Note: the PDK is modified. The flow below ran on IHP SG13G2 with a modified .lib file, in which the cells' delays, pin capacitances and power were randomly rescaled. The results are therefore not those of the original IHP SG13G2. The other PDK files (.lef, .gds, wire RC) are unchanged.

$ cat config.mk
export PLATFORM = ihp-sg13g2
export DESIGN_NAME = rv32_bus_arbiter_flat
export DESIGN_NICKNAME = d
export VERILOG_FILES = /design/src/rtl/rv32_bus_pkg.sv /design/src/rtl/rv32_bus_arbiter_if.sv /design/src/rtl/rv32_bus_arbiter_select.sv /design/src/rtl/rv32_bus_arbiter.sv /design/src/flat_wrapper.sv
export SDC_FILE = /design/constraint.sdc
export NUM_CORES = 1
export LEC_CHECK = 0
export ABC_AREA = 1
export ABC_CLOCK_PERIOD_IN_PS = 890
export BUFFER_PORTS_ARGS = -buffer_cell sg13g2_buf_2
export CAP_MARGIN = 5
export CORE_MARGIN = 24
export CORE_UTILIZATION = 30
export CTS_CLUSTER_SIZE = 7
export DETAILED_ROUTE_END_ITERATION = 6
export LIB_FILES = /design/modified/sg13g2_stdcell_typ_1p20V_25C.lib
export PLACE_DENSITY_LB_ADDON = 0.3
export SYNTH_ARGS = -nofsm -noshare
export SYNTH_HDL_FRONTEND = slang
export SYNTH_SLANG_ARGS = --single-unit
$ cat constraint.sdc
create_clock -name clk -period 0.89 [get_ports clk]
set_clock_uncertainty 0.15 [all_clocks]
set_input_delay 0 -clock clk [delete_from_list [all_inputs] [get_ports clk]]
set_output_delay 0 -clock clk [all_outputs]
set_load 0.005 [all_outputs]
$ cat src/rtl/rv32_bus_pkg.sv
// Shared types for the rv32 bus arbiter: FSM states, arbitration modes and a ring-index helper.
package rv32_bus_pkg;

    typedef enum logic [1:0] {
        ST_IDLE     = 2'd0,
        ST_REQUEST  = 2'd1,
        ST_RESPONSE = 2'd2
    } arb_state_e;

    localparam int MODE_FIXED       = 0;
    localparam int MODE_ROUND_ROBIN = 1;

    // (base + off) mod n for base < n and off <= n, without a divider.
    function automatic int unsigned wrap_add(input int unsigned base,
                                             input int unsigned off,
                                             input int unsigned n);
        int unsigned s;
        s = base + off;
        if (s >= n) s = s - n;
        return s;
    endfunction

endpackage

$ cat src/rtl/rv32_bus_arbiter_if.sv
// Request/response and downstream bus bundle; slave = arbiter view, master = environment view.
interface rv32_bus_arbiter_if #(
    parameter int NUM_PORTS  = 2,
    parameter int ADDR_WIDTH = 32,
    parameter int DATA_WIDTH = 32
);
    logic [NUM_PORTS-1:0]              req_valid_in;
    logic [NUM_PORTS-1:0]              req_ready_out;
    logic [NUM_PORTS*ADDR_WIDTH-1:0]   req_address_in;
    logic [NUM_PORTS*DATA_WIDTH/8-1:0] req_write_mask_in;
    logic [NUM_PORTS*DATA_WIDTH-1:0]   req_write_value_in;
    logic [NUM_PORTS-1:0]              resp_valid_out;
    logic [DATA_WIDTH-1:0]             resp_read_value_out;
    logic                              bus_valid_out;
    logic                              bus_ready_in;
    logic [ADDR_WIDTH-1:0]             bus_address_out;
    logic [DATA_WIDTH/8-1:0]           bus_write_mask_out;
    logic [DATA_WIDTH-1:0]             bus_write_value_out;
    logic                              bus_resp_valid_in;
    logic [DATA_WIDTH-1:0]             bus_read_value_in;

    modport slave (
        input  req_valid_in, req_address_in, req_write_mask_in, req_write_value_in,
        input  bus_ready_in, bus_resp_valid_in, bus_read_value_in,
        output req_ready_out, resp_valid_out, resp_read_value_out,
        output bus_valid_out, bus_address_out, bus_write_mask_out, bus_write_value_out
    );

    modport master (
        output req_valid_in, req_address_in, req_write_mask_in, req_write_value_in,
        output bus_ready_in, bus_resp_valid_in, bus_read_value_in,
        input  req_ready_out, resp_valid_out, resp_read_value_out,
        input  bus_valid_out, bus_address_out, bus_write_mask_out, bus_write_value_out
    );
endinterface

$ cat src/rtl/rv32_bus_arbiter_select.sv
// Combinational winner selection: fixed priority (lowest index) or round-robin from ptr.
// Zero latency; pure function of requests and pointer, no backpressure of its own.
module rv32_bus_arbiter_select
    import rv32_bus_pkg::*;
#(
    parameter int NUM_PORTS   = 2,
    parameter int ROUND_ROBIN = MODE_FIXED,
    parameter int IDX_W       = 1
) (
    input  logic [NUM_PORTS-1:0] req,
    input  logic [IDX_W-1:0]     ptr,
    output logic [NUM_PORTS-1:0] grant,
    output logic [IDX_W-1:0]     idx,
    output logic                 any
);

    always_comb begin
        logic [IDX_W-1:0] p;
        grant = '0;
        idx   = '0;
        any   = 1'b0;
        p     = '0;
        // Walk the ring starting at the search origin; first hit wins.
        for (int unsigned k = 0; k < NUM_PORTS; k++) begin
            if (ROUND_ROBIN == MODE_ROUND_ROBIN) begin
                p = IDX_W'(wrap_add(32'(ptr), k, NUM_PORTS));
            end else begin
                p = IDX_W'(k);
            end
            if (!any && req[p]) begin
                any      = 1'b1;
                grant[p] = 1'b1;
                idx      = p;
            end
        end
    end

endmodule

$ cat src/rtl/rv32_bus_arbiter.sv
// N-port to single-bus arbiter, one transaction outstanding; grant in IDLE, hold fields in REQUEST.
// Latency: 1 cycle grant->bus_valid, response pulse the cycle after completion; 2 cycles min per txn.
// Backpressure: bus_ready_in stalls REQUEST with fields stable; response wait in RESPONSE is unbounded.
module rv32_bus_arbiter
    import rv32_bus_pkg::*;
#(
    parameter int NUM_PORTS   = 2,
    parameter int ADDR_WIDTH  = 32,
    parameter int DATA_WIDTH  = 32,
    parameter int ROUND_ROBIN = MODE_FIXED
) (
    input  logic                clk,
    input  logic                reset_n,
    rv32_bus_arbiter_if.slave   arb_if
);

    localparam int IDX_W  = (NUM_PORTS > 1) ? $clog2(NUM_PORTS) : 1;
    localparam int MASK_W = DATA_WIDTH / 8;

    arb_state_e              state_q, state_d;
    logic [IDX_W-1:0]        ptr_q, ptr_d;
    logic [IDX_W-1:0]        idx_q, idx_d;
    logic [ADDR_WIDTH-1:0]   addr_q, addr_d;
    logic [MASK_W-1:0]       mask_q, mask_d;
    logic [DATA_WIDTH-1:0]   wdata_q, wdata_d;
    logic [NUM_PORTS-1:0]    resp_valid_q, resp_valid_d;
    logic [DATA_WIDTH-1:0]   rdata_q, rdata_d;

    logic [NUM_PORTS-1:0]    req_ready;
    logic                    bus_valid;
    logic                    complete;

    logic [NUM_PORTS-1:0]    sel_grant;
    logic [IDX_W-1:0]        sel_idx;
    logic                    sel_any;

    logic [ADDR_WIDTH-1:0]   port_addr  [NUM_PORTS];
    logic [MASK_W-1:0]       port_mask  [NUM_PORTS];
    logic [DATA_WIDTH-1:0]   port_wdata [NUM_PORTS];

    for (genvar g = 0; g < NUM_PORTS; g++) begin : g_unpack
        assign port_addr[g]  = arb_if.req_address_in[g*ADDR_WIDTH +: ADDR_WIDTH];
        assign port_mask[g]  = arb_if.req_write_mask_in[g*MASK_W +: MASK_W];
        assign port_wdata[g] = arb_if.req_write_value_in[g*DATA_WIDTH +: DATA_WIDTH];
    end

    rv32_bus_arbiter_select #(
        .NUM_PORTS   (NUM_PORTS),
        .ROUND_ROBIN (ROUND_ROBIN),
        .IDX_W       (IDX_W)
    ) u_select (
        .req   (arb_if.req_valid_in),
        .ptr   (ptr_q),
        .grant (sel_grant),
        .idx   (sel_idx),
        .any   (sel_any)
    );

    always_comb begin
        state_d      = state_q;
        ptr_d        = ptr_q;
        idx_d        = idx_q;
        addr_d       = addr_q;
        mask_d       = mask_q;
        wdata_d      = wdata_q;
        resp_valid_d = '0;
        rdata_d      = rdata_q;
        req_ready    = '0;
        bus_valid    = 1'b0;
        complete     = 1'b0;

        case (state_q)
            ST_IDLE: begin
                // Late or spurious bus responses are deliberately not looked at here.
                if (sel_any) begin
                    req_ready = sel_grant;
                    idx_d     = sel_idx;
                    addr_d    = port_addr[sel_idx];
                    mask_d    = port_mask[sel_idx];
                    wdata_d   = port_wdata[sel_idx];
                    if (ROUND_ROBIN == MODE_ROUND_ROBIN) begin
                        ptr_d = IDX_W'(wrap_add(32'(sel_idx), 1, NUM_PORTS));
                    end
                    state_d = ST_REQUEST;
                end
            end
            ST_REQUEST: begin
                bus_valid = 1'b1;
                if (arb_if.bus_ready_in) begin
                    if (arb_if.bus_resp_valid_in) complete = 1'b1;
                    else                          state_d  = ST_RESPONSE;
                end
            end
            ST_RESPONSE: begin
                if (arb_if.bus_resp_valid_in) complete = 1'b1;
            end
            default: state_d = ST_IDLE;
        endcase

        if (complete) begin
            state_d             = ST_IDLE;
            resp_valid_d[idx_q] = 1'b1;
            rdata_d             = arb_if.bus_read_value_in;
        end
    end

    always_ff @(posedge clk or negedge reset_n) begin
        if (!reset_n) begin
            state_q      <= ST_IDLE;
            ptr_q        <= '0;
            idx_q        <= '0;
            addr_q       <= '0;
            mask_q       <= '0;
            wdata_q      <= '0;
            resp_valid_q <= '0;
            rdata_q      <= '0;
        end else begin
            state_q      <= state_d;
            ptr_q        <= ptr_d;
            idx_q        <= idx_d;
            addr_q       <= addr_d;
            mask_q       <= mask_d;
            wdata_q      <= wdata_d;
            resp_valid_q <= resp_valid_d;
            rdata_q      <= rdata_d;
        end
    end

    // The grant is combinational from IDLE, so it must be masked while reset is held.
    assign arb_if.req_ready_out       = req_ready & {NUM_PORTS{reset_n}};
    assign arb_if.bus_valid_out       = bus_valid;
    assign arb_if.bus_address_out     = addr_q;
    assign arb_if.bus_write_mask_out  = mask_q;
    assign arb_if.bus_write_value_out = wdata_q;
    assign arb_if.resp_valid_out      = resp_valid_q;
    assign arb_if.resp_read_value_out = rdata_q;

endmodule

$ cat src/flat_wrapper.sv
// flat-port wrapper written by rule: the top's interface ports become plain ports
module rv32_bus_arbiter_flat import rv32_bus_pkg::*;
#(
    parameter int NUM_PORTS   = 2,
    parameter int ADDR_WIDTH  = 32,
    parameter int DATA_WIDTH  = 32,
    parameter int ROUND_ROBIN = MODE_FIXED
)
  (clk, reset_n, arb_if_req_valid_in, arb_if_req_address_in, arb_if_req_write_mask_in, arb_if_req_write_value_in, arb_if_bus_ready_in, arb_if_bus_resp_valid_in, arb_if_bus_read_value_in, arb_if_req_ready_out, arb_if_resp_valid_out, arb_if_resp_read_value_out, arb_if_bus_valid_out, arb_if_bus_address_out, arb_if_bus_write_mask_out, arb_if_bus_write_value_out);
  rv32_bus_arbiter_if #(.NUM_PORTS(NUM_PORTS), .ADDR_WIDTH(ADDR_WIDTH), .DATA_WIDTH(DATA_WIDTH)) arb_if_i ();
  input  logic clk;
  input  logic reset_n;
  input wire logic [$bits(arb_if_i.req_valid_in)-1:0] arb_if_req_valid_in;
  input wire logic [$bits(arb_if_i.req_address_in)-1:0] arb_if_req_address_in;
  input wire logic [$bits(arb_if_i.req_write_mask_in)-1:0] arb_if_req_write_mask_in;
  input wire logic [$bits(arb_if_i.req_write_value_in)-1:0] arb_if_req_write_value_in;
  input wire logic [$bits(arb_if_i.bus_ready_in)-1:0] arb_if_bus_ready_in;
  input wire logic [$bits(arb_if_i.bus_resp_valid_in)-1:0] arb_if_bus_resp_valid_in;
  input wire logic [$bits(arb_if_i.bus_read_value_in)-1:0] arb_if_bus_read_value_in;
  output wire logic [$bits(arb_if_i.req_ready_out)-1:0] arb_if_req_ready_out;
  output wire logic [$bits(arb_if_i.resp_valid_out)-1:0] arb_if_resp_valid_out;
  output wire logic [$bits(arb_if_i.resp_read_value_out)-1:0] arb_if_resp_read_value_out;
  output wire logic [$bits(arb_if_i.bus_valid_out)-1:0] arb_if_bus_valid_out;
  output wire logic [$bits(arb_if_i.bus_address_out)-1:0] arb_if_bus_address_out;
  output wire logic [$bits(arb_if_i.bus_write_mask_out)-1:0] arb_if_bus_write_mask_out;
  output wire logic [$bits(arb_if_i.bus_write_value_out)-1:0] arb_if_bus_write_value_out;
  assign arb_if_i.req_valid_in = arb_if_req_valid_in;
  assign arb_if_i.req_address_in = arb_if_req_address_in;
  assign arb_if_i.req_write_mask_in = arb_if_req_write_mask_in;
  assign arb_if_i.req_write_value_in = arb_if_req_write_value_in;
  assign arb_if_i.bus_ready_in = arb_if_bus_ready_in;
  assign arb_if_i.bus_resp_valid_in = arb_if_bus_resp_valid_in;
  assign arb_if_i.bus_read_value_in = arb_if_bus_read_value_in;
  assign arb_if_req_ready_out = arb_if_i.req_ready_out;
  assign arb_if_resp_valid_out = arb_if_i.resp_valid_out;
  assign arb_if_resp_read_value_out = arb_if_i.resp_read_value_out;
  assign arb_if_bus_valid_out = arb_if_i.bus_valid_out;
  assign arb_if_bus_address_out = arb_if_i.bus_address_out;
  assign arb_if_bus_write_mask_out = arb_if_i.bus_write_mask_out;
  assign arb_if_bus_write_value_out = arb_if_i.bus_write_value_out;
  rv32_bus_arbiter #(.NUM_PORTS(NUM_PORTS), .ADDR_WIDTH(ADDR_WIDTH), .DATA_WIDTH(DATA_WIDTH), .ROUND_ROBIN(ROUND_ROBIN)) u_core (.clk(clk), .reset_n(reset_n), .arb_if(arb_if_i));
endmodule
$ cat ihp-sg13g2_excerpts/config.mk
# Some lines of ihp-sg13g2/config.mk
# The design's config.mk overrides what is set with ?=.
export DONT_USE_CELLS += \
sg13g2_lgcp_1 \
sg13g2_sighold \
sg13g2_slgcp_1 \
sg13g2_dfrbp_2
export IO_PLACER_V ?= Metal2
export IO_PLACER_H ?= Metal3
export MIN_ROUTING_LAYER    ?= Metal2
export MAX_ROUTING_LAYER    ?= Metal5
$ cat ihp-sg13g2_excerpts/tech.lef
# Some lines of ihp-sg13g2/lef/sg13g2_tech.lef
LAYER Metal1
  TYPE ROUTING ;
  DIRECTION HORIZONTAL ;
  PITCH 0.42 ;
  WIDTH 0.16 ;
END Metal1
LAYER Metal2
  TYPE ROUTING ;
  DIRECTION VERTICAL ;
  PITCH 0.48 ;
  WIDTH 0.20 ;
END Metal2
LAYER Metal3
  TYPE ROUTING ;
  DIRECTION HORIZONTAL ;
  PITCH 0.42 ;
  WIDTH 0.20 ;
END Metal3
LAYER Metal4
  TYPE ROUTING ;
  DIRECTION VERTICAL ;
  PITCH 0.48 ;
  WIDTH 0.20 ;
END Metal4
LAYER Metal5
  TYPE ROUTING ;
  DIRECTION HORIZONTAL ;
  PITCH 0.42 ;
  WIDTH 0.20 ;
END Metal5
# Some lines of ihp-sg13g2/lef/sg13g2_stdcell.lef
SITE CoreSite
  CLASS CORE ;
  SIZE 0.48 BY 3.78 ;
END CoreSite
$ cat ihp-sg13g2_excerpts/setRC.tcl
# Some lines of ihp-sg13g2/setRC.tcl
# Resistance in kohm and capacitance in pF, per um of wire. Final timing uses extracted values instead.
set_layer_rc -layer Metal2 -resistance 2.53519E-03 -capacitance 1.69121E-04
set_layer_rc -layer Metal3 -resistance 1.54329E-03 -capacitance 1.82832E-04
set_layer_rc -layer Metal4 -resistance 6.31424E-04 -capacitance 1.66454E-04
set_layer_rc -layer Metal5 -resistance 6.84051E-04 -capacitance 8.57431E-05
set_wire_rc -signal -resistance 2.07259E-03 -capacitance 1.73072E-04
set_wire_rc -clock -resistance 2.48603E-03 -capacitance 1.44812E-04
$ cat ihp-sg13g2_excerpts/modified/cells.lib
/* modified .lib (not the original values) */
/* An excerpt, not the whole library; the values are the modified ones that the flow read. Cells:
   for some kinds of gate, the type with the most instances after synthesis of run 1. It also covers
   part of the worst setup path after layout of run 1. Delay tables are given for some arcs of that
   path, cut to the rows and columns near its slews and loads. Of an arc's conditions, only those
   that set its delay on the path are kept. Further tables are examples, with their first few index
   points only. Everything else is left out. */
/* /design/modified/sg13g2_stdcell_typ_1p20V_25C.lib (modified) */
library (sg13g2_stdcell_typ_1p20V_25C) {
  delay_model : table_lookup;
  capacitive_load_unit (1,pf);
  leakage_power_unit : "1pW";
  time_unit : "1ns";
  voltage_unit : "1V";
  input_threshold_pct_fall : 50;
  input_threshold_pct_rise : 50;
  nom_voltage : 1.2;
  output_threshold_pct_fall : 50;
  output_threshold_pct_rise : 50;
  slew_lower_threshold_pct_fall : 20;
  slew_lower_threshold_pct_rise : 20;
  slew_upper_threshold_pct_fall : 80;
  slew_upper_threshold_pct_rise : 80;
  power_lut_template (POWER_7x7ds1) {
    variable_1 : input_transition_time;
    variable_2 : total_output_net_capacitance;
  }
  lu_table_template (TIMING_DELAY_7x7ds1) {
    variable_1 : input_net_transition;
    variable_2 : total_output_net_capacitance;
  }
  power_lut_template (passive_POWER_7x1ds1) {
    variable_1 : input_transition_time;
  }
  cell (sg13g2_a21oi_1) {
    area : 9.072;
    cell_leakage_power : 122.49;
    pin (Y) {
      direction : "output";
      function : "!((A1*A2)+B1)";
      timing () {
        related_pin : "B1";
        timing_sense : negative_unate;
        timing_type : combinational;
        when : "(A1 * !A2)";
        cell_rise (TIMING_DELAY_7x7ds1) {
          index_1 ("0.0186, 0.0966, 0.174");
          index_2 ("0.001, 0.0234, 0.039");
          values ( \
            "0.0469069, 0.188555, 0.284568", \
            "0.0757627, 0.225906, 0.322182", \
            "0.0933466, 0.261526, 0.358806" \
          );
        }
      }
    }
    pin (A1) {
      direction : "input";
      capacitance : 0.00277281;
    }
    pin (A2) {
      direction : "input";
      capacitance : 0.00280553;
    }
    pin (B1) {
      direction : "input";
      capacitance : 0.00264803;
    }
  }
  cell (sg13g2_buf_2) {
    area : 9.072;
    cell_leakage_power : 294.103;
    pin (X) {
      direction : "output";
      function : "A";
      timing () {
        related_pin : "A";
        timing_sense : positive_unate;
        timing_type : combinational;
        cell_fall (TIMING_DELAY_7x7ds1) {
          index_1 ("0.0186, 0.0966");
          index_2 ("0.001, 0.0468");
          values ( \
            "0.0341867, 0.0686381", \
            "0.0545041, 0.0896834" \
          );
        }
      }
    }
    pin (A) {
      direction : "input";
      capacitance : 0.00345742;
    }
  }
  cell (sg13g2_dfrbpq_1) {
    area : 48.9888;
    cell_leakage_power : 530.937;
    pin (Q) {
      direction : "output";
      function : "IQ";
      timing () {
        related_pin : "CLK";
        timing_sense : non_unate;
        timing_type : rising_edge;
        cell_rise (TIMING_DELAY_7x7ds1) {
          index_1 ("0.0186, 0.0966, 0.174");
          index_2 ("0.001, 0.0234");
          values ( \
            "0.165691, 0.234849", \
            "0.205516, 0.275284", \
            "0.232725, 0.302365" \
          );
        }
      }
    }
    pin (CLK) {
      direction : "input";
      capacitance : 0.00362828;
      internal_power () {
        rise_power (passive_POWER_7x1ds1) {
          index_1 ("0.0186, 0.0966");
          values ( \
            "0.0082851, 0.00799537" \
          );
        }
      }
    }
    pin (D) {
      direction : "input";
      capacitance : 0.0018597;
    }
    pin (RESET_B) {
      direction : "input";
      capacitance : 0.00666352;
    }
    ff (IQ,IQN) {
      clear : "RESET_B'";
      clocked_on : "CLK";
      next_state : "D";
    }
  }
  cell (sg13g2_dlygate4sd3_1) {
    area : 16.3296;
    pin (X) {
      direction : "output";
      function : "A";
      timing () {
        related_pin : "A";
        timing_sense : positive_unate;
        timing_type : combinational;
        cell_fall (TIMING_DELAY_7x7ds1) {
          index_1 ("0.0186, 0.0966");
          index_2 ("0.001, 0.0234");
          values ( \
            "0.201001, 0.244749", \
            "0.225162, 0.268897" \
          );
        }
      }
    }
    pin (A) {
      direction : "input";
      capacitance : 0.00198231;
    }
  }
  cell (sg13g2_inv_1) {
    area : 5.4432;
    cell_leakage_power : 76.2339;
    pin (Y) {
      direction : "output";
      function : "!(A)";
      timing () {
        related_pin : "A";
        timing_sense : negative_unate;
        timing_type : combinational;
        cell_rise (TIMING_DELAY_7x7ds1) {
          index_1 ("0.0186, 0.0966, 0.174");
          index_2 ("0.001, 0.0234, 0.039");
          values ( \
            "0.0117219, 0.0483912, 0.0730381", \
            "0.022705, 0.072606, 0.0982349", \
            "0.0281918, 0.0917871, 0.120405" \
          );
        }
      }
    }
    pin (A) {
      direction : "input";
      capacitance : 0.00266673;
    }
  }
  cell (sg13g2_nand2_1) {
    area : 7.2576;
    cell_leakage_power : 164.116;
    pin (Y) {
      direction : "output";
      function : "!(A*B)";
      timing () {
        related_pin : "A";
        timing_sense : negative_unate;
        timing_type : combinational;
        cell_rise (TIMING_DELAY_7x7ds1) {
          index_1 ("0.0186, 0.0966, 0.174");
          index_2 ("0.001, 0.0234, 0.039");
          values ( \
            "0.0131764, 0.050379, 0.0754557", \
            "0.0253492, 0.0751175, 0.101089", \
            "0.031424, 0.0947186, 0.123792" \
          );
        }
      }
      internal_power () {
        related_pin : "B";
        rise_power (POWER_7x7ds1) {
          index_1 ("0.0186, 0.0966, 0.174");
          index_2 ("0.001, 0.0234");
          values ( \
            "0.00153452, 0.00165058", \
            "0.00141451, 0.0015435", \
            "0.00150603, 0.00149498" \
          );
        }
      }
    }
    pin (A) {
      direction : "input";
      capacitance : 0.00357855;
    }
    pin (B) {
      direction : "input";
      capacitance : 0.00369287;
    }
  }
  cell (sg13g2_o21ai_1) {
    area : 9.072;
    cell_leakage_power : 183.628;
    pin (Y) {
      direction : "output";
      function : "!((A1+A2)*B1)";
      timing () {
        related_pin : "A1";
        timing_sense : negative_unate;
        timing_type : combinational;
        cell_rise (TIMING_DELAY_7x7ds1) {
          index_1 ("0.0186, 0.0966, 0.174");
          index_2 ("0.001, 0.0234");
          values ( \
            "0.0380997, 0.127467", \
            "0.0543485, 0.145938", \
            "0.0649139, 0.161746" \
          );
        }
      }
      internal_power () {
        related_pin : "B1";
        rise_power (POWER_7x7ds1) {
          index_1 ("0.0186, 0.0966, 0.174");
          index_2 ("0.001, 0.0234, 0.039");
          values ( \
            "0.0019678, 0.00256453, 0.00255567", \
            "0.00178959, 0.00229028, 0.00233556", \
            "0.00196188, 0.0021222, 0.00228064" \
          );
        }
      }
    }
    pin (A1) {
      direction : "input";
      capacitance : 0.00407958;
    }
    pin (A2) {
      direction : "input";
      capacitance : 0.00404213;
    }
    pin (B1) {
      direction : "input";
      capacitance : 0.00388365;
    }
  }
}
Results with the modified .lib:
# --- Word level (Yosys, flattened, before mapping) ---
# Index checks and enable logic that the tools add are counted.
word_totals:
  inputBits: 174
  mem_bits_ro: 0
  elab_cells: 50
  regBits: 105
  latchBits: 0
  ram_bits: 0
  output_inout_bits: 105
  mem_count: 0
classes:
  n_bitwise: 2
  n_mul: 0
  n_lt_le_gt_ge: 3
  addsub: 0
  muxes: 26
  reduce_logical: 6
  n_shift: 0
  n_eq_ne: 6
  div_mod_pow: 0
op_table:
  columns: ["op", "count"]
  rows:
  - ["$mux W32", 6]
  - ["$mux W2", 7]
  - ["$mux W4", 3]
  - ["$mux W1", 7]
  - ["$ne A3 B2 Y1 const B", 2]
  - ["$pmux W2 S3", 1]
  - ["$reduce_and A4 Y1", 1]
  - ["$ne A3 B1 Y1 const B", 1]
  - ["$and A2 B2 Y2", 1]
  - ["$eq A2 B1 Y1 const B", 1]
  - ["$eq A2 B2 Y1 const B", 1]
  - ["$ge A2 B2 Y1 const B", 1]
  - ["$logic_and A1 B1 Y1", 2]
  - ["$logic_not A2 Y1", 1]
  - ["$lt A1 B2 Y1 const B", 1]
  - ["$ne A2 B1 Y1 const B", 1]
  - ["$not A1 Y2", 1]
  - ["$pmux W1 S2", 1]
  - ["$reduce_and A2 Y1", 1]
  - ["$demux W1 S1", 1]
  - ["$ge A1 B1 Y1 const B", 1]
  - ["$logic_not A1 Y1", 1]

# --- Logic depth before layout (Yosys ltp) ---
# Gate-level depths: netlist of run 1.
depth:
  depth_word: 8
  ltp_mapped: 10
  depth_no_buf: 7

# --- By module ---
# From an unflattened synthesis of run 1, not the netlist that was laid out.
unflattened:
  cells_unflattened: 552
  hier_area_um2: 9075.6
modules_own_cells:
  columns: ["module", "n_inst", "area_each_um2", "seq_area_each_um2", "cells_per_inst"]
  rows:
  - ["rv32_bus_arbiter", 1, 9023.0, 5143.8, 546]
  - ["rv32_bus_arbiter_select", 1, 52.6, 0.0, 6]

# --- Worst setup path after synthesis of run 1 ---
# No wires, ideal clock.
synth_timing:
  kind: "reg2reg"
  startpoint: "register u_core.state_q[0]"
  endpoint: "register u_core.addr_q[29], in the netlist u_core.arb_if.bus_address_out[29]"
  slack_ps: 128
  synth_period_minus_slack_ps: 762
  setup_time_ps: 122
  path_stages_with_launch: 11
  t_required_ps: 618
  path_buffers: 3
  t_arrival_ps: 489
  path_cell_list: "dfrbpq_1 inv_2 nand2_1 inv_1 o21ai_1 buf_4 inv_4 buf_8 buf_8 nand2_1 nand2_1"
synth_between:
  elab_chain_cells: 2
synth_lines:
  columns: ["item", "line_no", "rtl"]
  rows:
  - ["start, declared", "rv32_bus_arbiter.sv:20", "arb_state_e state_q, state_d;"]
  - ["start signal, assigned", "rv32_bus_arbiter.sv:118", "state_q <= state_d;"]
  - ["$logic_not A2 Y1", "rv32_bus_arbiter.sv:72", "case (state_q)"]
  - ["$reduce_and A2 Y1 (no line)", null, null]
  - ["end signal, assigned", "rv32_bus_arbiter.sv:121", "addr_q <= addr_d;"]
  - ["end, declared", "rv32_bus_arbiter.sv:23", "logic [ADDR_WIDTH-1:0] addr_q, addr_d;"]
# Every way passes these cells.
# A chain may end at the register's enable or synchronous reset.

# --- Worst setup path in the final report of run 1 ---
layout_timing:
  startpoint: "input arb_if_bus_resp_valid_in"
  endpoint: "register u_core.state_q[1]"
layout_between:
  elab_chain_cells: 5
  elab_cells_between_ends: 9
  cone_classes: "4 x eq/ne; 4 x mux; 1 x reduce/logical"
layout_lines:
  columns: ["item", "line_no", "rtl"]
  rows:
  - ["start, declared", "flat_wrapper.sv:18", "input wire logic [$bits(arb_if_i.bus_resp_valid_in)-1:0] arb_if_bus_resp_valid_in;"]
  - ["$mux W1", "rv32_bus_arbiter.sv:90, rv32_bus_arbiter.sv:95", null]
  - ["$mux W1", "rv32_bus_arbiter.sv:89", "if (arb_if.bus_ready_in) begin"]
  - ["$pmux W1 S2", "rv32_bus_arbiter.sv:72", null]
  - ["$ne A3 B1 Y1 (no line), or another cell as far along", null, null]
  - ["$reduce_and A4 Y1 (no line)", null, null]
# Parallel ways exist; a longest one is shown, timed or not.

# --- Cells and area after synthesis of run 1, for the excerpt's cell types ---
synth_cells_by_type:
  columns: ["lib_cell", "count", "area_um2"]
  rows:
  - ["nand2_1", 313, 2271.6]
  - ["dfrbpq_1", 105, 5143.8]
  - ["inv_1", 76, 413.7]
  - ["o21ai_1", 71, 644.1]
  - ["buf_2", 29, 263.1]
  - ["a21oi_1", 1, 9.1]
  - ["types not in the excerpt (9)", 81, 876.4]
  - ["all cells", 676, 9621.8]

# --- Worst setup path after layout of run 1, arc by arc ---
# Loads are pin plus wire capacitance. Wire resistance can move a delay away from a plain table lookup.
layout_launch:
  kind: "in2reg"
  port_arrival_ns: 0.0000
layout_arcs:
  columns: ["lib_cell", "pins", "edges", "wire_delay_in_ns", "in_slew_ns", "fanout", "load_cap_pF", "arc_delay_ns"]
  rows:
  - ["dlygate4sd3_1", "A->X", "fall->fall", 0.0000, 0.0001, 1, 0.0061, 0.2052]
  - ["dlygate4sd3_1", "A->X", "fall->fall", 0.0001, 0.0254, 1, 0.0092, 0.2192]
  - ["buf_2", "A->X", "fall->fall", 0.0001, 0.0307, 5, 0.0343, 0.0618]
  - ["dlygate4sd3_1", "A->X", "fall->fall", 0.0009, 0.0364, 2, 0.0121, 0.2281]
  - ["a21oi_1", "B1->Y", "fall->rise", 0.0002, 0.0360, 1, 0.0025, 0.0630]
layout_path_end:
  t_arrival_ns: 0.7786
  t_required_ns: 0.7875
  slack_ns: 0.0089

Results with the modified .lib:
==> metrics, run 1 <==
TritonCTS Sinks=105; gr usage total=0.0807; vias in the first global route=around 6300; share of total power in combinational logic=0.348; area leader, netlist=dfrbpq_1; routed via count=around 6100; total gr overflow=0; Area Growth Syn to Fin=75.4%; Clock Pin Slew Worst Setup and Hold Paths=roughly 0.02 ns; pins over their slew limit=0; die area=around 52000 um2; Setup crit end kind=flop; Sw Pwr=5730 uW; Die X=between 200 and 250 um; DR pass1 iterations=4; clock root buffer=buf_8; sequential share of the synthesized area=0.535; IO Pins=approximately 280; CP cell instances=dlygate4sd3_1 > dlygate4sd3_1 > buf_2 > dlygate4sd3_1 > a21oi_1; CTS tree=done; syn_area_per_cell=approximately 14 um2; Clk pwr share=0.271; Storage cell area=a little over 5000 um2; Max clock buf depth=2; 1st-iter DRT viols=about 290; pin count of the biggest net entering global routing=17; crit-path max cell delay=~0.23 ns; Synth Cell Area=9620 um2; Pwr Total=roughly 21000 uW; Worst Setup Path Type=in2reg; sequential power share=0.381; Synth cell types=15; Pint=15200 uW; # setup viols final=0; Max FO, Critical Path=5; CP most frequent cell=dlygate4sd3_1; number of synthesis warnings=1; core area=approximately 31000 um2; Final Hold Vio Count=5; RSZ-0062 raised after global routing=yes; # diodes=0; share of cells above drive strength 1=0.309; CP Launch Type=input pin; Peak Freq=~1.1 GHz; DPL Wire Length=approximately 23 mm; CP required=between 0.7 and 0.8 ns; post-layout min period=a little under 0.9 ns; Sw Share=0.274; failing checks=hold timing, fanout limit; max-fanout violation count=1; die height=about 230 um; initial core utilization=0.309; initial antenna violation count=0; CTS H-tree lvls=4; flops & latches, synth=about 110; Num CTS Buffers=17; gpl congestion=around 0.59; Max Cap Viol=0; power per cell area=approximately 1200 nW/um2; average wire per standard cell=25.4 um; Final Cycle Share=0.990; wirelength, routed=around 32 mm; Post-Synthesis Cells=676; top cells by area, synth=dfrbpq_1, nand2_1, o21ai_1, inv_1, nand2_2; fillers=1667; Worst Tran Pin Value=~0.17 ns; Core Util, Final=0.542; clock latency on the worst-skew pair=between 0.15 and 0.2 ns; Hold Crit Class=in2reg; FP Rows=46; Slew HR=0.931; leakage=roughly 1.3 uW; tapcells inserted=0; port bufs=278; first-pass GRT wire length=between 40 and 50 mm; Hold Slack=-0.0429 ns; worst vdd ir=32300 uV; antenna viol nets, final=0; Synth top area share=0.535; post-synthesis net count=between 800 and 900; Slowest-stage cell, CP=dlygate4sd3_1; run status=finished, violations left; CP arrival=between 0.7 and 0.8 ns; final net count=1413; Vias/cell=4.93; DRC violations left=0; area of the multi-input gates=3590 um2
power groups by stage:
| stage | Combinational [uW] | Clock [uW] | Sequential (uW) |
|---|---|---|---|
| 3_3_place_gp | 6110 | 0 | 7960 |
| 5_1_grt | 7960 | 5920 | 8170 |
| 4_1_cts | 7040 | 5760 | 7980 |
| 6_report | 7270 | 5660 | 7970 |
| 2_1_floorplan | 2550 | 0 | 7840 |
| 3_5_place_dp | 6150 | 0 | 7970 |
final timing paths:
path / start / to / slack (ns) / depth (start not counted)
worst min-delay path: arb_if_req_valid_in[1] / u_core.idx_q / -0.04 / 5
min in group asynchronous: reset_n / u_core.arb_if.bus_address_out[22] / 0.16 / 3
worst max-delay path: arb_if_bus_resp_valid_in / u_core.state_q[1] / 0.009 / 5
worst min register to register: u_core.arb_if.resp_read_value_out[28] / u_core.arb_if.resp_read_value_out[28] / 0.11 / 2
max in group asynchronous: reset_n / u_core.arb_if.bus_address_out[20] / 0.27 / 4
worst max register to register: u_core.state_q[0] / u_core.arb_if.resp_read_value_out[14] / 0.05 / 7
metrics by stage:
stage	TNS, ns	setup slack (ns)	hold WS [ns]	cell area [um2]	instances
3_3_place_gp	0	0.0440	-0.0351	12500	1007
6_report	0	0.00893	-0.0429	16900	1244
2_1_floorplan	0	0.128	-0.118	9620	676
5_1_grt	-0.00251	-0.00251	-0.0209	16900	1244
4_1_cts	0	0.00365	-0.0644	16700	1238
3_5_place_dp	0	0.0144	-0.0428	12500	1007
routing by layer:
| layer | vias up | global-route usage | routed length (um) |
|---|---|---|---|
| Metal1 | 3267 | - | - |
| Metal2 | 2755 | 0.204 | 17000 |
| Metal3 | 114 | 0.127 | 13900 |
| Metal4 | 0 | 0.000256 | 742 |
| Metal5 | - | 0 | 0 |
area by class of cell:
cell class / instances / area share
Sequential cell: 105 / 0.305
Timing Repair Buffer: 584 / 0.408
Clock buffer: 24 / 0.0482
Multi-Input combinational cell: 452 / 0.213
Inverter: 79 / 0.0260
layout by cell type (no fill, tap or decap):
cell type / count
a21oi_1: 1
buf_1: 50
buf_16: 16
buf_2: 314
buf_4: 11
buf_8: 8
dfrbpq_1: 103
dfrbpq_2: 2
dlygate4sd3_1: 209
inv_1: 76
inv_2: 2
inv_4: 1
nand2_1: 313
nand2_2: 31
nand2b_1: 1
nand3_1: 34
nand4_1: 1
o21ai_1: 71
cell families after synthesis:
kind of cell | Yosys count | synth area share
compound gates | 72 | 0.0679
buf+inv | 119 | 0.0922
flops | 105 | 0.535
simple gates | 380 | 0.305
cells in the mapped netlist:
library cell / number
a21oi_1: 1
buf_1: 4
buf_2: 29
buf_4: 1
buf_8: 6
dfrbpq_1: 105
inv_1: 76
inv_2: 2
inv_4: 1
nand2_1: 313
nand2_2: 31
nand2b_1: 1
nand3_1: 34
nand4_1: 1
o21ai_1: 71
registers in the layout (all words and copies together) (netlist names):
name                               cells
u_core.arb_if.resp_read_value_out     32
u_core.arb_if.bus_write_value_out     32
u_core.idx_q                           1
u_core.arb_if.bus_write_mask_out       4
u_core.arb_if.bus_address_out         32
u_core.arb_if.resp_valid_out           2
u_core.state_q                         2
critical path, delay by kind of cell:
kind                   cells  cell delay, ns
AOI/OAI and AO/OA          1            0.06
buffers and inverters      4            0.72
timing repair:
item                       in CTS  in global routing
gates cloned                    0                  0
setup buffers                   0                  4
resized for setup               1                 24
hold buffers                  207                  2
hold endpoints to repair      129                 22
setup endpoints to repair       8                 76
Power figures use the tool's default switching activity.
==> inputs of run 2 (changes only) <==
- CELL_PAD_IN_SITES_DETAIL_PLACEMENT: default -> 1
- CELL_PAD_IN_SITES_GLOBAL_PLACEMENT: default -> 2
- CORE_UTILIZATION: 30 -> 28
- MAX_ROUTING_LAYER: default -> Metal4
- PLACE_DENSITY: default -> 0.89
- PLACE_DENSITY_LB_ADDON: 0.3 -> default
Results with the modified .lib:
==> run 2 against run 1 <==
Compared with the run above:
- the run still ends with hold timing, fanout limit unresolved
- first-iteration DRC count rose by 29%
- core utilization fell by 3.8 points
- worst setup slack improved by 0.024 ns
- sequential cell count did not move
- via count rose by 6.8%
- wire length rose by 20%
- critical endpoint is now u_core.arb_if.resp_read_value_out[0]
==> metrics, run 2 (synthesis results as in run 1) <==
run status=finished, violations left (unchanged); failing checks=hold timing, fanout limit (unchanged); max-fanout violation count=1 (unchanged); Num CTS Buffers=17 (unchanged); average wire per standard cell=30.5 um (was 25.4 um); Pwr Total=21500 uW (was 20900 uW); die height=233 um (was 227 um); worst r2r src=u_core.state_q[0] (unchanged); Worst Tran Pin Value=0.193 ns (was 0.173 ns); Max clock buf depth=2 (unchanged); Slew HR=0.923 (was 0.931); Peak Freq=1.17 GHz (was 1.13 GHz); TritonCTS Sinks=105 (unchanged); # diodes=0 (unchanged); Final Hold Vio Count=1 (was 5); antenna viol nets, final=0 (unchanged); hold path depth=5 (unchanged); vias in the first global route=7069 (was 6318); FF-to-FF End=u_core.arb_if.resp_read_value_out[0] (was u_core.arb_if.resp_read_value_out[14]); leakage=1.28 uW (was 1.27 uW); min-delay src=arb_if_req_valid_in[0] (was arb_if_req_valid_in[1]); Finished Cell Area=16900 um2 (about the same); gpl congestion=0.735 (was 0.594); IO Pins=279 (unchanged); Hold Slack=-0.00225 ns (was -0.0429 ns); DR pass1 iterations=5 (was 4); Worst R2R Setup Slack=0.03 ns (was 0.05 ns); Worst Setup Path Type=reg2reg (was in2reg); wirelength, routed=38.0 mm (was 31.6 mm); FP Rows=48 (was 46); Hold Crit Class=in2out (was in2reg); port bufs=278 (unchanged); clock latency on the worst-skew pair=0.18 ns (about the same); DP Area=12600 um2 (was 12500 um2); 1st-iter DRT viols=370 (was 287); initial antenna violation count=0 (unchanged); Area Growth Syn to Fin=76.0% (was 75.4%); core area=33600 um2 (was 31100 um2); CTS tree=done (unchanged); worst vdd ir=24300 uV (was 32300 uV); total gr overflow=0 (unchanged); post-layout min period=0.857 ns (was 0.881 ns); power per cell area=1270 nW/um2 (was 1240 nW/um2); clock root buffer=buf_8 (unchanged); pins over their slew limit=0 (unchanged); initial core utilization=0.286 (was 0.309); most common cell after layout, fill and taps aside=nand2_1 (was buf_2); DPL Wire Length=25.0 mm (was 22.6 mm); Clock Pin Slew Worst Setup and Hold Paths=0.02 ns (about the same); routed via count=6555 (was 6136); first-pass GRT wire length=56.1 mm (was 46.6 mm); DRC violations left=0 (unchanged); R2R depth=8 (was 7); CTS H-tree lvls=4 (unchanged); Max FO, Critical Path=7 (was 5); tapcells inserted=0 (unchanged); gr usage total=0.126 (was 0.0807); die area=54500 um2 (was 51600 um2); CP required=0.80 ns (was 0.79 ns); Worst Setup SP=u_core.state_q[0] (was arb_if_bus_resp_valid_in); share of cells above drive strength 1=0.309 (about the same); Hold Path End=arb_if_req_ready_out[1] (was u_core.idx_q); Final Cycle Share=0.963 (was 0.990); most frequent cells in the layout=nand2_1, buf_2, dlygate4sd3_1 (was buf_2, nand2_1, dlygate4sd3_1); CP Launch Type=flop (was input pin); Setup crit end kind=flop (unchanged); CP arrival=0.76 ns (was 0.78 ns); Die X=233 um (was 227 um); Max Cap Viol=0 (unchanged); # setup viols final=0 (unchanged); Vias/cell=5.27 (was 4.93); pin count of the biggest net entering global routing=17 (unchanged); final net count=1413 (unchanged)
==> run 2: report_power, final <==
part | total, uW | internal, uW | switching (uW)
Combinational | 7720 | 4240 | 3470
Clock | 5750 | 3980 | 1760
Sequential | 8020 | 7070 | 947
Total | 21500 | 15300 | 6190
==> run 2: layer usage <==
layer	vias to the layer above	share of wire	global-route usage	routed length [um]
Metal2	3145	0.57	0.245	21700
Metal4	0	0.027	0.00160	1020
Metal3	141	0.40	0.131	15300
Metal1	3269	-	-	-
Metal5	-	0	-	0
==> run 2: worst max path at each step <==
stage | endpoint | slack (ns) | cells after the start
floorplan | u_core.arb_if.bus_address_out[29] | 0.13 | 10
global placement | u_core.arb_if.bus_write_value_out[30] | 0.05 | 8
detailed placement | u_core.arb_if.bus_write_value_out[3] | -0.04 | 9
CTS | u_core.arb_if.bus_write_mask_out[0] | 0.0008 | 9
global route | u_core.arb_if.bus_address_out[10] | -0.01 | 9
finish | u_core.arb_if.resp_read_value_out[0] | 0.03 | 8
==> run 2: cell type report <==
cell class,count,area [um2]
Timing Repair Buffer,584,6940
Inverter,79,441
Fill cell,2338,16700
Clock buffer,24,813
Multi-Input combinational cell,452,3600
Sequential cell,105,5150
==> run 2: repair_timing <==
| action | in CTS | in global routing |
|---|---|---|
| cloned | 0 | 0 |
| hold buffers | 207 | 2 |
| pin swaps | 0 | 1 |
| gates resized for setup | 2 | 14 |
| endpoints found under the hold margin | 114 | 6 |
| setup buffers | 0 | 7 |
| endpoints found under the setup margin | 8 | 60 |
==> run 2: stage by stage <==
step           setup TNS, ns  setup WS, ns  std cells  utilization
2_1_floorplan              0         0.128        676            -
5_1_grt              -0.0368      -0.00962       1244        0.504
3_3_place_gp               0        0.0478       1004        0.375
4_1_cts                    0      0.000849       1236        0.500
6_report                   0        0.0326       1244        0.504
3_5_place_dp          -0.243       -0.0352       1005        0.375
==> run 2: worst max-delay path, stage by stage (launching register included) <==
cell and delay, ns:
dfrbpq_1 0.19, buf_1 0.05, nand3_1 0.07, nand2_2 0.03
nand2_2 0.07, buf_1 0.05, buf_4 0.05, nand2_1 0.03
nand2_1 0.03
==> inputs of run 3 (changes only) <==
- PLACE_DENSITY: 0.89 -> default
- PLACE_DENSITY_LB_ADDON: default -> 0.1
Results with the modified .lib:
==> run 3 against run 2 <==
Compared with the run above:
- the run still ends with hold timing, fanout limit unresolved
- critical endpoint is now u_core.arb_if.resp_read_value_out[28]
- non-clock buffer count rose by 4
- critical path depth fell by 1
- design area rose by 0.55%
- via count fell by 4.1%
- sequential power barely moved
- combinational power barely moved
- fmax fell by 0.42%
- wire length fell by 6.6%
- sequential cell count did not move
- critical path type unchanged
- clock power barely moved
- sequential share of layout area fell by 0.15 points
- clock-buffer cell count did not move
==> metrics, run 3 (synthesis results as in run 1) <==
CP arrival=0.77 ns (was 0.76 ns); fillers=2338 (unchanged); DR pass1 iterations=4 (was 5); Num CTS Buffers=17 (unchanged); die height=233 um (unchanged); Setup crit end kind=flop (unchanged); CP cell instances=buf_1 > nand3_1 > nand2_2 > buf_2 > buf_4 > nand3_1 > nand2_1 (was buf_1 > nand3_1 > nand2_2 > nand2_2 > buf_1 > buf_4 > nand2_1 > nand2_1); Slew HR=0.939 (was 0.923); # diodes=0 (unchanged); CTS H-tree lvls=4 (unchanged); most frequent cells in the layout=nand2_1, buf_2, dlygate4sd3_1 (unchanged); Clk pwr share=0.267 (was 0.268); Die X=233 um (unchanged); Area Growth Syn to Fin=77.0% (was 76.0%); Worst Tran Pin Value=0.154 ns (was 0.193 ns); port bufs=278 (unchanged); crit-path max cell delay=0.19 ns (about the same); tapcells inserted=0 (unchanged); Pwr Total=21400 uW (was 21500 uW); Vias/cell=5.04 (was 5.27); CP required=0.80 ns (about the same); # setup viols final=0 (unchanged); Slowest-stage cell, CP=dfrbpq_2 (was dfrbpq_1); worst vdd ir=29400 uV (was 24300 uV); antenna viol nets, final=0 (unchanged); Post-Place Worst Slack=-0.0907 ns (was -0.0352 ns); initial core utilization=0.286 (unchanged); post-layout min period=0.861 ns (was 0.857 ns); area of the multi-input gates=3590 um2 (was 3600 um2); clock latency on the worst-skew pair=0.18 ns (about the same); Max clock buf depth=2 (unchanged); Worst R2R Setup Slack=0.03 ns (about the same); Hold Slack=-0.0360 ns (was -0.00225 ns); most common cell after layout, fill and taps aside=nand2_1 (unchanged); gpl congestion=0.734 (was 0.735); Max FO, Critical Path=8 (was 7); RSZ-0062 raised after global routing=yes; FP Rows=48 (unchanged); FF-to-FF End=u_core.arb_if.resp_read_value_out[28] (was u_core.arb_if.resp_read_value_out[0]); total gr overflow=0 (unchanged); power per cell area=1260 nW/um2 (was 1270 nW/um2); gr usage total=0.120 (was 0.126); initial antenna violation count=0 (unchanged); TritonCTS Sinks=105 (unchanged); routed via count=6284 (was 6555); sequential power share=0.374 (was 0.373); share of total power in combinational logic=0.359 (about the same); pins over their slew limit=0 (unchanged); vias in the first global route=7034 (was 7069); share of cells above drive strength 1=0.307 (was 0.309); Clock Pin Slew Worst Setup and Hold Paths=0.02 ns (about the same); Final Hold Vio Count=25 (was 1); Sw Pwr=6050 uW (was 6190 uW); Worst Slack Setup Final=0.0290 ns (was 0.0326 ns); CP Launch Type=flop (unchanged); leakage=1.29 uW (was 1.28 uW); CTS tree=done (unchanged); Peak Freq=1.16 GHz (was 1.17 GHz); Storage cell area=5150 um2 (about the same); worst r2r src=u_core.state_q[0] (unchanged); Pint=15400 uW (was 15300 uW); run status=finished, violations left (unchanged); Sw Share=0.282 (was 0.288); DRC violations left=0 (unchanged); R2R depth=7 (was 8); wirelength, routed=35.5 mm (was 38.0 mm); IO Pins=279 (unchanged); Final Cycle Share=0.967 (was 0.963); hold path depth=6 (was 5); average wire per standard cell=28.4 um (was 30.5 um); clock root buffer=buf_8 (unchanged); first-pass GRT wire length=53.3 mm (was 56.1 mm); failing checks=hold timing, fanout limit (unchanged); 1st-iter DRT viols=269 (was 370); final net count=1417 (was 1413); min-delay src=arb_if_req_valid_in[1] (was arb_if_req_valid_in[0]); DPL Wire Length=26.4 mm (was 25.0 mm); Hold Path End=u_core.arb_if.bus_address_out[23] (was arb_if_req_ready_out[1]); CP most frequent cell=nand3_1; Max Cap Viol=0 (unchanged); die area=54500 um2 (unchanged); Worst Setup Path Type=reg2reg (unchanged); max-fanout violation count=1 (unchanged); core area=33600 um2 (unchanged); Hold Crit Class=in2reg (was in2out); pin count of the biggest net entering global routing=17 (unchanged)
run 3: per-stage QoR:
stage	cells	cell area, um2	setup TNS (ns)	util	hold slack, ns
final	1248	17000	0	0.506	-0.0360
after global routing	1248	17000	-0.0268	0.506	-0.0259
after CTS	1241	16900	-0.00400	0.502	-0.138
after detailed placement	1008	12700	-0.682	0.377	-0.0302
after global placement	1007	12700	0	0.377	-0.0316
after floorplan	676	9620	0	-	-0.118
run 3: worst max-delay path: cells and delay by family (launching register included):
family        cells  cell delay [ns]
flops             1             0.19
buf+inv           3             0.20
simple gates      4             0.19
run 3: worst max-delay path by stage:
stage | from | to | cells after the start
after floorplan | u_core.state_q[0] | u_core.arb_if.bus_address_out[29] | 10
after global placement | u_core.state_q[0] | u_core.arb_if.bus_address_out[11] | 8
after detailed placement | u_core.state_q[0] | u_core.arb_if.bus_write_value_out[23] | 10
after CTS | u_core.state_q[0] | u_core.arb_if.bus_write_value_out[29] | 10
after global routing | u_core.state_q[0] | u_core.arb_if.bus_address_out[25] | 9
final | u_core.state_q[0] | u_core.arb_if.resp_read_value_out[28] | 7
run 3: cell type report:
cell class | count | area share
repair buffers | 588 | 0.413
inverters | 79 | 0.0259
flip-flops and latches | 105 | 0.302
multi-input cells | 452 | 0.211
clock buffers | 24 | 0.0477
run 3: power groups by stage:
stage	clock network, uW	logic, uW	registers [uW]
after floorplan	0	2550	7840
after global placement	0	6430	7940
after CTS	5800	7500	8000
final	5720	7690	8010
after global routing	5990	8420	8190
after detailed placement	0	6580	7980
run 3: timing repair:
item                                   4_1_cts  5_1_grt
pin swaps                                    0        1
hold buffers                               208        2
endpoints found under the hold margin      128       31
setup buffers                                1        5
setup endpoints to repair                   11       75
resized for setup                            2       15
run 3: per-layer routing:
layer | up-vias | wire length [um] | track usage | share of wire
Metal5 | - | 0 | - | 0
Metal4 | 0 | 242 | 0 | 0.0068
Metal3 | 48 | 15000 | 0.130 | 0.42
Metal2 | 2956 | 20300 | 0.227 | 0.57
Metal1 | 3280 | - | - | -
